`config.mk`:
```
export PLATFORM = ihp-sg13g2
export DESIGN_NAME = frame_writer
export DESIGN_NICKNAME = d
export VERILOG_FILES = /design/src/rtl/frame_writer.sv
export SDC_FILE = /design/constraint.sdc
export NUM_CORES = 1
export LEC_CHECK = 0
export ABC_AREA = 1
export BUFFER_PORTS_ARGS = -buffer_cell sg13g2_buf_4
export CAP_MARGIN = 10
export CORE_MARGIN = 20
export CORE_UTILIZATION = 27
export DETAILED_ROUTE_END_ITERATION = 8
export GPL_TIMING_DRIVEN = 0
export PLACE_DENSITY = 0.5
export SLEW_MARGIN = 5
export SYNTH_ARGS = -nofsm -noshare
export SYNTH_HDL_FRONTEND = slang
export SYNTH_SLANG_ARGS = --single-unit
```
`constraint.sdc`:
```
create_clock -name par_clock -period 3.6 [get_ports par_clock]
set_input_delay 0.18 -clock par_clock [delete_from_list [all_inputs] [get_ports par_clock]]
set_output_delay 0.18 -clock par_clock [all_outputs]
set_load 0.01 [all_outputs]
```
`src/rtl/frame_writer.sv`:
```
// frame_writer: buffers 64-bit pixel words from the recorder in a small FIFO
// and writes them to a double-buffered frame store over a valid/ready bus.
// The camera cannot be stalled, so FIFO overflow and short frames are only
// flagged (sticky), never back-pressured.
module frame_writer #(
    parameter int                DEPTH_LOG2  = 4,
    parameter int                ADDR_W      = 24,
    parameter int                FRAME_WORDS = 259200,
    parameter logic [ADDR_W-1:0] BASE0       = 24'h000000,
    parameter logic [ADDR_W-1:0] BASE1       = 24'h040000
) (
    input  logic              par_clock,
    input  logic              reset_n,
    input  logic              FS,
    input  logic              we,
    input  logic [63:0]       pixels,
    output logic              mem_valid,
    input  logic              mem_ready,
    output logic [ADDR_W-1:0] mem_addr,
    output logic [63:0]       mem_data,
    output logic              wr_buf,
    output logic              frame_done,
    output logic              done_buf,
    output logic              overflow,
    output logic              err_short
);

    localparam int DEPTH = 1 << DEPTH_LOG2;
    localparam int PW    = DEPTH_LOG2 + 1;
    localparam int CNT_W = $clog2(FRAME_WORDS + 1);
    localparam logic [CNT_W-1:0] FRAME_CNT = CNT_W'(FRAME_WORDS);

    typedef enum logic {
        WAIT_SOF,
        STREAM
    } state_t;

    // Input capture stage
    logic              fsIn_q;
    logic              weIn_q;
    logic [63:0]       pixIn_q;

    // FIFO storage and pointers (extra MSB distinguishes full from empty)
    logic [64:0]       fifoMem_q [DEPTH];
    logic [PW-1:0]     wrPtr_q;
    logic [PW-1:0]     rdPtr_q;
    logic              sofPend_q;
    logic              sofPend_d;
    logic              overflow_q;
    logic              overflow_d;

    // Output-side state
    state_t            state_q;
    state_t            state_d;
    state_t            stateEff;
    logic [CNT_W-1:0]  count_q;
    logic [CNT_W-1:0]  count_d;
    logic              last_q;
    logic              last_d;
    logic              memValid_q;
    logic              memValid_d;
    logic [ADDR_W-1:0] memAddr_q;
    logic [ADDR_W-1:0] memAddr_d;
    logic [63:0]       memData_q;
    logic [63:0]       memData_d;
    logic              wrBuf_q;
    logic              wrBuf_d;
    logic              bufEff;
    logic              frameDone_q;
    logic              frameDone_d;
    logic              doneBuf_q;
    logic              doneBuf_d;
    logic              errShort_q;
    logic              errShort_d;

    logic              fifoEmpty;
    logic              fifoFull;
    logic              sofTag;
    logic              pushOk;
    logic              dropWord;
    logic              accept;
    logic              finish;
    logic              pop;
    logic [64:0]       headWord;

    assign fifoEmpty = (wrPtr_q == rdPtr_q);
    assign fifoFull  = (wrPtr_q[DEPTH_LOG2] != rdPtr_q[DEPTH_LOG2]) &&
                       (wrPtr_q[DEPTH_LOG2-1:0] == rdPtr_q[DEPTH_LOG2-1:0]);
    assign headWord  = fifoMem_q[rdPtr_q[DEPTH_LOG2-1:0]];

    assign accept    = memValid_q & mem_ready;
    assign finish    = accept & last_q;
    assign pop       = (~memValid_q | mem_ready) & ~fifoEmpty;

    // A pop in the same cycle frees a slot, so a push at full still succeeds.
    assign sofTag    = sofPend_q | fsIn_q;
    assign pushOk    = weIn_q & (~fifoFull | pop);
    assign dropWord  = weIn_q & fifoFull & ~pop;
    assign sofPend_d = pushOk ? 1'b0 : sofTag;
    assign overflow_d = overflow_q | dropWord;

    // Register the recorder's strobes so push decisions use stable inputs
    always_ff @(posedge par_clock or negedge reset_n) begin
        if (!reset_n) begin
            fsIn_q  <= 1'b0;
            weIn_q  <= 1'b0;
            pixIn_q <= '0;
        end else begin
            fsIn_q  <= FS;
            weIn_q  <= we;
            pixIn_q <= pixels;
        end
    end

    // FIFO data array; contents are don't-care while the pointers say empty
    always_ff @(posedge par_clock) begin
        if (pushOk) begin
            fifoMem_q[wrPtr_q[DEPTH_LOG2-1:0]] <= {sofTag, pixIn_q};
        end
    end

    // FIFO pointers, pending start-of-frame tag and sticky overflow flag
    always_ff @(posedge par_clock or negedge reset_n) begin
        if (!reset_n) begin
            wrPtr_q    <= '0;
            rdPtr_q    <= '0;
            sofPend_q  <= 1'b0;
            overflow_q <= 1'b0;
        end else begin
            if (pushOk) begin
                wrPtr_q <= wrPtr_q + PW'(1);
            end
            if (pop) begin
                rdPtr_q <= rdPtr_q + PW'(1);
            end
            sofPend_q  <= sofPend_d;
            overflow_q <= overflow_d;
        end
    end

    // Frame sequencing: decide what each popped word does, with the
    // completion of the final word taking effect before the popped word
    always_comb begin
        stateEff    = finish ? WAIT_SOF : state_q;
        bufEff      = wrBuf_q ^ finish;
        state_d     = stateEff;
        wrBuf_d     = bufEff;
        memValid_d  = memValid_q & ~accept;
        memAddr_d   = memAddr_q;
        memData_d   = memData_q;
        count_d     = count_q;
        last_d      = last_q;
        errShort_d  = errShort_q;
        frameDone_d = finish;
        doneBuf_d   = finish ? wrBuf_q : doneBuf_q;
        if (pop) begin
            if (headWord[64]) begin
                memValid_d = 1'b1;
                memAddr_d  = bufEff ? BASE1 : BASE0;
                memData_d  = headWord[63:0];
                count_d    = CNT_W'(1);
                last_d     = (FRAME_CNT == CNT_W'(1));
                state_d    = STREAM;
                if (stateEff == STREAM) begin
                    errShort_d = 1'b1;
                end
            end else if (stateEff == STREAM) begin
                memValid_d = 1'b1;
                memAddr_d  = memAddr_q + ADDR_W'(1);
                memData_d  = headWord[63:0];
                count_d    = count_q + CNT_W'(1);
                last_d     = ((count_q + CNT_W'(1)) == FRAME_CNT);
            end
        end
    end

    // Output request register, buffer selection and status flags
    always_ff @(posedge par_clock or negedge reset_n) begin
        if (!reset_n) begin
            state_q     <= WAIT_SOF;
            count_q     <= '0;
            last_q      <= 1'b0;
            memValid_q  <= 1'b0;
            memAddr_q   <= '0;
            memData_q   <= '0;
            wrBuf_q     <= 1'b0;
            frameDone_q <= 1'b0;
            doneBuf_q   <= 1'b0;
            errShort_q  <= 1'b0;
        end else begin
            state_q     <= state_d;
            count_q     <= count_d;
            last_q      <= last_d;
            memValid_q  <= memValid_d;
            memAddr_q   <= memAddr_d;
            memData_q   <= memData_d;
            wrBuf_q     <= wrBuf_d;
            frameDone_q <= frameDone_d;
            doneBuf_q   <= doneBuf_d;
            errShort_q  <= errShort_d;
        end
    end

    assign mem_valid  = memValid_q;
    assign mem_addr   = memAddr_q;
    assign mem_data   = memData_q;
    assign wr_buf     = wrBuf_q;
    assign frame_done = frameDone_q;
    assign done_buf   = doneBuf_q;
    assign overflow   = overflow_q;
    assign err_short  = errShort_q;

endmodule

```
* Yosys cells after proc, flatten, opt, wreduce, memory -nomap -nowiden
Memory sizes are Yosys's and may differ from the RTL's.
Index checks and enable logic that the tools add are counted.
** Cells by class
- Eq/ne operators :: 4
- Multiplexer cells :: 18
- Add/sub/neg operators :: 4
- Reduce and logical (&&, ||, !) cells :: 4
- Bitwise operators :: 17
** Operators with widths (number)
- two-way mux 64 bit :: 2
- two-way mux 24 bit :: 2
- two-way mux 18 bit :: 2
- adder 24 x 1 -> 24 bit (second input constant) :: 1
- two-way mux 19 bit :: 1
- adder 18 x 1 -> 18 bit (second input constant) :: 1
- equality test 18 bit (second input constant) :: 1
- two-way mux 1 bit :: 11
- adder 5 x 1 -> 5 bit (second input constant) :: 2
- AND 1 bit :: 7
- equality test 5 bit :: 1
- inverter 1 bit :: 5
- equality test 4 bit :: 1
- OR 1 bit :: 4
- AND reduction 3 bit :: 1
- AND reduction 2 bit :: 1
- nonzero test 2 bit :: 1
- logical AND 1 bit :: 1
- inequality test 1 bit :: 1
- bitwise XOR 1 bit :: 1
** Word-level totals
- Memory bits (writable) :: 1040
- Logic and storage cells :: 65
- Flip-flop bits (word level) :: 191
- Memories kept :: 1
- Output and inout bits :: 94
- Input bits :: 69
** Memory list
- fifoMem_q :: words 16, width 65, rd ports 1, clocked after Yosys merged registers in 0, wr ports 1, line 44 : logic [64:0] fifoMem_q [DEPTH];

* Longest topological paths before layout
Gate-level depths: netlist of the first run.
- Word-level depth :: 7
- Depth in mapped cells :: 18
- Gate-level depth less buffers :: 15

* Worst setup path before layout of the first run
OpenSTA, ideal clock, no wires.
- Path kind :: reg-to-reg
- Start point :: register memAddr_q[0] (netlist: mem_addr[0])
- End point :: register memAddr_q[21] (netlist: mem_addr[21])
- Period minus slack after synthesis :: 1.638 ns
- Path buffers :: 3
- Required time :: 3.483 ns
- Arrival :: 1.522 ns
- Setup slack :: 1.962 ns
- Stages on the path, launching flop included :: 18
- Setup time :: 0.117 ns
- Cell sequence :: dfrbpq_1 > nand2_2 > nor2_2 > nand2_2 > nor2_2 > nand3_1 > buf_4 > nor3_2 > nand3_1 > buf_4 > nor3_2 > nand2_2 > nor2_2 > nand3_1 > buf_2 > o21ai_1 > nand2_1 > nand2_1
** Between the ends
- Longest elaborated chain between the ends :: 3
** RTL lines
- start, declared :: line 62 : logic [ADDR_W-1:0] memAddr_q;
- start signal, assigned :: line 195 : memAddr_q <= memAddr_d;
- adder 24 x 1 -> 24 bit :: line 169 : memAddr_d = memAddr_q + ADDR_W'(1);
- two-way mux 24 bit :: line 167 : end else if (stateEff == STREAM) begin
- two-way mux 24 bit :: line 157 : if (headWord[64]) begin
No other way between the ends. The select of a mux whose other input is x is not followed.
A chain may end at the register's enable or synchronous reset.

* Final worst setup path of the first run
- Start point :: register rdPtr_q[3]
- End point :: register memData_q[48] (netlist: mem_data[48])
** Between the ends
- Longest elaborated chain between the ends :: 4
- Elaborated cells on any way between the ends :: 8
- Classes of those cells :: eq/ne (1); mux (2); bitwise (2); reduce/logical (2); memory (1)
** RTL lines
- start, declared :: line 46 : logic [PW-1:0] rdPtr_q;
- start signal, assigned :: line 134 : rdPtr_q <= rdPtr_q + PW'(1);
- branches (longest 4 deep; another with memory read (16 x 65 bit))
- end signal, assigned :: line 196 : memData_q <= memData_d;
- end, declared :: line 64 : logic [63:0] memData_q;
Parallel ways; which one is timed is not known. The select of a mux whose other input is x is not followed.

==> impl_metrics.toml, run 1 <==
[run_status]
outcome = "finished with violations"
violations = "max-fanout violations"

[floorplanning]
ios = 163
start_util = 0.273
die_area_sq_um = 419000
rows = 159
die_w_microns = 647
tapCellCount = 0
core-area_sq_um = 365000
die_h_microns = 647

[logic_synthesis]
synth_compound_area_frac = 0.169
synth_warnings = 1
synth_cell_types = 29
synthesis.area_sq_um = 99600
syn_area_per_cell_sq_um = 17.0
synthMuxAreaShare = 0.000364
synth.yosys.seq_area_share = 0.606
synth-simple-area-share = 0.169
synth_xor_area_frac = 0.00262
synth_cells = 5864
synth_comb_area_leader = "compound AO/OA/AOI/OAI gates"
ys_ff_latch = 1231

[setup_path]
path_max_fanout = 8
crit_type = "reg2reg"
cp-end-kind = "register"
path_cells = "buf_2, buf_1, inv_1, buf_1, buf_1, buf_2, buf_1, buf_2, nand3_1, a21oi_1, a21o_1"
crit_cells = 11
rr_worst_depth = 11
critical-path-top-delay-family = "buffers and inverters"
crit_required_ns = 3.91
cp_num_buf_inv = 8
cp_slowest_cell = "buf_1"
cpPeakStageDelay_ns = 0.49
start_kind = "register"
arrival_ns = 3.82
crit_top_cell = "buf_1"

[power_and_ir_drop]
pwr-share-comb = 0.318
p_total_mw = 60.9
power_frac_seq = 0.468
power.switching_mw = 20.4
ir_drop_uv = 14900
p_leak_nw = 15700
switching_share = 0.336
p_int_mw = 40.5
clkPwrFrac = 0.214
power_density_nw_per_um2 = 492

[sta]
fmax_mhz = 285
fin_tns_setup_ns = 0
tightestPinTransition_ns = 0.906
post-route-period-util = 0.975
setup_violations = 0
finalHoldViolCount = 0
slew_headroom = 0.639
drv_fanout = 2
rsz0062_at_grt = "no"
skew_ns = 0.0187
final_max_slew_viol_count = 0
min_period_ns = 3.51

[global_routing]
grt_max_degree = 17
grt_pass1_vias = 49600
track_usage = 0.127
grt_pass1_wl_mm = 546
grt.overflow.total = 0
grt_antenna_before_repair = 15

[route]
drt-total-wl_mm = 426
final_antenna_net_count = 0
post_drt_wl_per_cell_microns = 54.3
vias = 52800
drc_errors = 0
first_pass_iters = 5
vias_per_cell = 6.73
first_iter_violations = 5511

[clocking]
clock_latency_ns = 0.45
cts_root_buf = "buf_16"
clk_path_buf_depth = 4
clkTransAtPathRegs_ns = 0.03
cts_tree = "done"
cts_setup_buffers = 0
cts_inserted_buffers = 203
htreeDepth = 5
clock_sinks = 1231

[cells_and_area]
final_area_sq_um = 124000
final_cells = 7851
area_delta_synth_final_pct = 24.3
nets = 7908
final_layout_size_suffix_gt1_frac = 0.0725

[placement]
dp_hpwl_mm = 334
dp_cells = 7567
place.gp.congestion = 0.500
place_area_sq_um = 113000
port_buffers = 162

[flow_run]
max_cap_viol_count = 0

[worst_hold_path]
hold_class = "in2reg"
min_path_cells = 2
cell type report:
cell class              instances  area, sq um
plain buffers                 553         4350
flip-flops and latches       1231        60300
multi-input cells            3894        33900
inverters                     185         1010
repair buffers                731         7110
diodes                          7         38.1
clock inverters                 1         5.44
fillers                     23700       241000
clock buffers                 209         9480
tie cells                    1040         7550
cells in the mapped netlist, drive strengths merged:
cell type | number | share of area
xnor2 | 13 | 0.0019
dfrbpq | 1231 | 0.61
mux2 | 2 | 0.00036
nor3 | 15 | 0.0018
nand2 | 844 | 0.062
o21ai | 882 | 0.080
a221oi | 81 | 0.012
nor4 | 1 | 0.00011
a22oi | 67 | 0.0073
nand2b | 303 | 0.028
inv | 185 | 0.010
a21o | 68 | 0.0087
nand4 | 4 | 0.00044
xor2 | 5 | 0.00073
and2 | 1 | 0.000091
nand3b | 6 | 0.00077
tiehi | 1 | 0.000073
buf | 553 | 0.044
nor2b | 10 | 0.00091
nand3 | 419 | 0.038
nor2 | 507 | 0.037
a21oi | 666 | 0.061
cells in the final DEF (no fill, tap or decap), drive strengths merged:
master / count
buf: 1426
xnor2: 13
and2: 1
mux2: 2
a221oi: 81
nor2b: 10
a21o: 68
nand4: 4
nand2b: 303
xor2: 5
o21ai: 882
nand3b: 6
tiehi: 1040
nand3: 419
nor2: 507
nand2: 844
inv: 186
dfrbpq: 1231
a22oi: 67
a21oi: 666
nor3: 15
dlygate4sd3: 67
antennanp: 7
nor4: 1
stage by stage:
step           hold slack (ns)  worst slack [ns]  utilization
6_report                 0.207            0.0901        0.339
5_1_grt                 0.0707            0.0489        0.339
4_1_cts                 0.0667             0.142        0.339
3_5_place_dp             0.272            -0.391        0.310
3_3_place_gp             0.272             0.395        0.300
2_1_floorplan            0.212              1.96            -
cell families after synthesis:
| kind of cell | Yosys count |
|---|---|
| AOI/OAI and AO/OA | 1764 |
| xor gates and xnor gates | 18 |
| buffers and inverters | 738 |
| DFF | 1231 |
| muxes | 2 |
| other | 1 |
| and+or+nand+nor | 2110 |
per-layer routing:
layer	part of all wire	wire length, microns	vias to the layer above	global-route usage
Metal5	0.015	6560	-	0.00477
Metal4	0.099	42300	263	0.0202
Metal3	0.47	201000	3231	0.221
Metal2	0.41	177000	25700	0.268
Metal1	-	-	23700	-
repair_timing:
item                                    4_1_cts  5_1_grt
pin swaps                                     0        0
gates resized for setup                       4        7
hold endpoints to repair                     70        0
hold buffers                                 67        0
endpoints found under the setup margin       76       68
power groups by stage:
stage	logic [mW]	clock network, mW	registers (mW)
5_1_grt	20.5	13.5	28.8
4_1_cts	18.8	13.0	28.4
3_3_place_gp	16.9	0	28.5
2_1_floorplan	8.64	0	28.1
3_5_place_dp	18.6	0	28.6
6_report	19.3	13.1	28.5
state kept, by name, summed over array words and instances, names as in the netlist:
name	cells
fifoMem_q	1040
mem_data	64
pixIn_q	64
mem_addr	24
count_q	18
rdPtr_q	5
wrPtr_q	5
done_buf	1
err_short	1
frame_done	1
fsIn_q	1
last_q	1
mem_valid	1
overflow	1
sofPend_q	1
state_q	1
weIn_q	1
wr_buf	1
final timing paths:
check,startpoint,end,slack (ns)
min reg2reg,fifoMem_q[4][12],fifoMem_q[4][12],0.28
min,pixels[27],pixIn_q[27],0.21
min in group asynchronous,reset_n,pixIn_q[27],0.95
max,rdPtr_q[3],mem_data[48],0.09
max reg2reg,rdPtr_q[3],mem_data[48],0.09
max in group asynchronous,reset_n,mem_addr[11],1.39
No activity file was read; power rests on OpenSTA's default activity.
==> run 2, diff against run 1 <==
- CORE_UTILIZATION: 27 -> 47
- PLACE_DENSITY: 0.5 -> 0.74
==> run 2 against run 1 <==
  * The run still ends with max-fanout violations unresolved
  * Clock power hardly changed
  * Sequential power hardly changed
  * Power is 1.7% lower
  * Sequential share of layout area hardly changed
  * Count of clock-buffer cells in the layout stayed put
  * Fmax is 2.3% lower
  * Clock skew is 0.0024 ns higher
  * Worst setup slack worse by 0.081 ns
  * Combinational power is 4% lower
  * Register-to-register slack worse by 0.08 ns
  * Largest cell class unchanged
==> impl_metrics.toml, run 2 (synthesis gave the netlist of run 1 again) <==
[sta]
drv_fanout = 3
skew_ns = 0.0211
slew_headroom = 0.712
post-route-period-util = 0.998
fin_ws_ns = 0.00866
rsz0062_at_grt = "no"
min_period_ns = 3.59
setup_violations = 0
final_max_slew_viol_count = 0
finalHoldViolCount = 0
tightestPinTransition_ns = 0.723
fmax_mhz = 278
whs_ns = 0.219
fin_tns_setup_ns = 0

[run_status]
outcome = "finished with violations"
violations = "max-fanout violations"

[floorplanning]
ios = 163
tapCellCount = 0
core-area_sq_um = 210000
rows = 121
die_w_microns = 500
die_h_microns = 500
die_area_sq_um = 250000
start_util = 0.474

[cells_and_area]
final_layout_size_suffix_gt1_frac = 0.0714
fill_cells = 10900
layout_common_cells = "dfrbpq_1, tiehi, buf_1"
largest_reg_flops = 1040
layout_commonest_cell = "dfrbpq_1"
area_delta_synth_final_pct = 24.3
nets = 7911
finish.utilization = 0.588

[setup_path]
endpoint = "fifoMem_q[15][28]"
cp-startpoint = "rdPtr_q[3]"
crit_required_ns = 3.88
cp-end-kind = "register"
reg2reg_to = "fifoMem_q[15][28]"
crit_type = "reg2reg"
arrival_ns = 3.88
cp_slowest_cell = "buf_1"
rr_worst_depth = 13
start_kind = "register"
path_cells = "buf_2, buf_1, xor2_1, nor4_1, a21oi_1, buf_1, nand4_1, buf_1, buf_2, buf_1, buf_1, buf_1, o21ai_1"
r2r_slack_ns = 0.009
cpPeakStageDelay_ns = 0.46
crit_top_cell = "buf_1"
path_max_fanout = 8
r2r_start = "rdPtr_q[3]"

[route]
vias_per_cell = 7.02
drt-total-wl_mm = 375
final_antenna_net_count = 0
first_pass_iters = 7
post_drt_wl_per_cell_microns = 47.8
drc_errors = 0
vias = 55100
first_iter_violations = 6271

[placement]
port_buffers = 162
place.gp.congestion = 0.550
dp_slack_ns = 0.0501
dp_hpwl_mm = 291

[global_routing]
track_usage = 0.187
grt_pass1_wl_mm = 495
grt_antenna_before_repair = 4
grt_pass1_vias = 50100
grt.overflow.total = 0
grt_max_degree = 17

[power_and_ir_drop]
ir_drop_uv = 12500
p_total_mw = 59.9
power_density_nw_per_um2 = 484
p_leak_nw = 6210

[flow_run]
max_cap_viol_count = 0

[clocking]
clock_sinks = 1231
clk_path_buf_depth = 4
cts_tree = "done"
clkTransAtPathRegs_ns = 0.03
cts_root_buf = "buf_16"
clock_latency_ns = 0.43
htreeDepth = 5
cts_inserted_buffers = 203

[worst_hold_path]
hold_class = "in2reg"
[run 2: layout make-up]
| cell class | count | area (sq um) | share of cell area |
|---|---|---|---|
| diodes | 3 | 16.3 | 0.000132 |
| plain buffers | 553 | 4350 | 0.0352 |
| clock buffers | 209 | 9480 | 0.0766 |
| clock inverters | 1 | 5.44 | 0.0000440 |
| inverters | 185 | 1010 | 0.00820 |
| multi-input cells | 3894 | 33900 | 0.274 |
| flip-flops and latches | 1231 | 60300 | 0.487 |
| tie cells | 1040 | 7550 | 0.0610 |
| repair buffers | 734 | 7110 | 0.0575 |
[run 2: repair_timing]
| action | CTS | global route |
|---|---|---|
| resized for setup | 0 | 1 |
| endpoints found under the hold margin | 70 | 0 |
| setup endpoints to repair | 0 | 1 |
| hold buffers | 67 | 0 |
| setup buffers | 0 | 0 |
[run 2: where the power goes]
part	total, mW	switching (mW)	internal [mW]
logic	18.5	13.1	5.35
registers	28.6	1.97	26.6
clock network	12.8	4.38	8.45
total	59.9	19.5	40.4
[run 2: per-stage QoR]
stage	area, sq um	std cells
5_1_grt	124000	7847
6_report	124000	7850
2_1_floorplan	107000	6903
3_5_place_dp	113000	7570
3_3_place_gp	109000	7065
4_1_cts	124000	7847
[run 2: worst min-delay path by stage]
stage               startpoint           to  slack (ns)  depth (start not counted)
floorplan                   FS       fsIn_q        0.21                          0
detailed placement  pixels[30]  pixIn_q[30]        0.27                          1
global placement    pixels[17]  pixIn_q[17]        0.27                          1
finish              pixels[33]  pixIn_q[33]        0.22                          2
CTS                 pixels[60]  pixIn_q[60]         0.1                          2
global route        pixels[33]  pixIn_q[33]        0.11                          2
[run 2: routing by layer]
metal | up-vias | wire (microns) | track usage
Metal3 | 4902 | 159000 | 0.295
Metal5 | - | 14200 | 0.0167
Metal4 | 823 | 63900 | 0.0721
Metal1 | 23700 | - | -
Metal2 | 25700 | 138000 | 0.377
[run 2: critical path, delay by kind of cell, from the launching register on]
family,cells,cell delay [ns]
DFF,1,0.17
buffers and inverters,8,2.32
xor gates and xnor gates,1,0.15
AOI/OAI and AO/OA,2,0.27
and+or+nand+nor,2,0.51
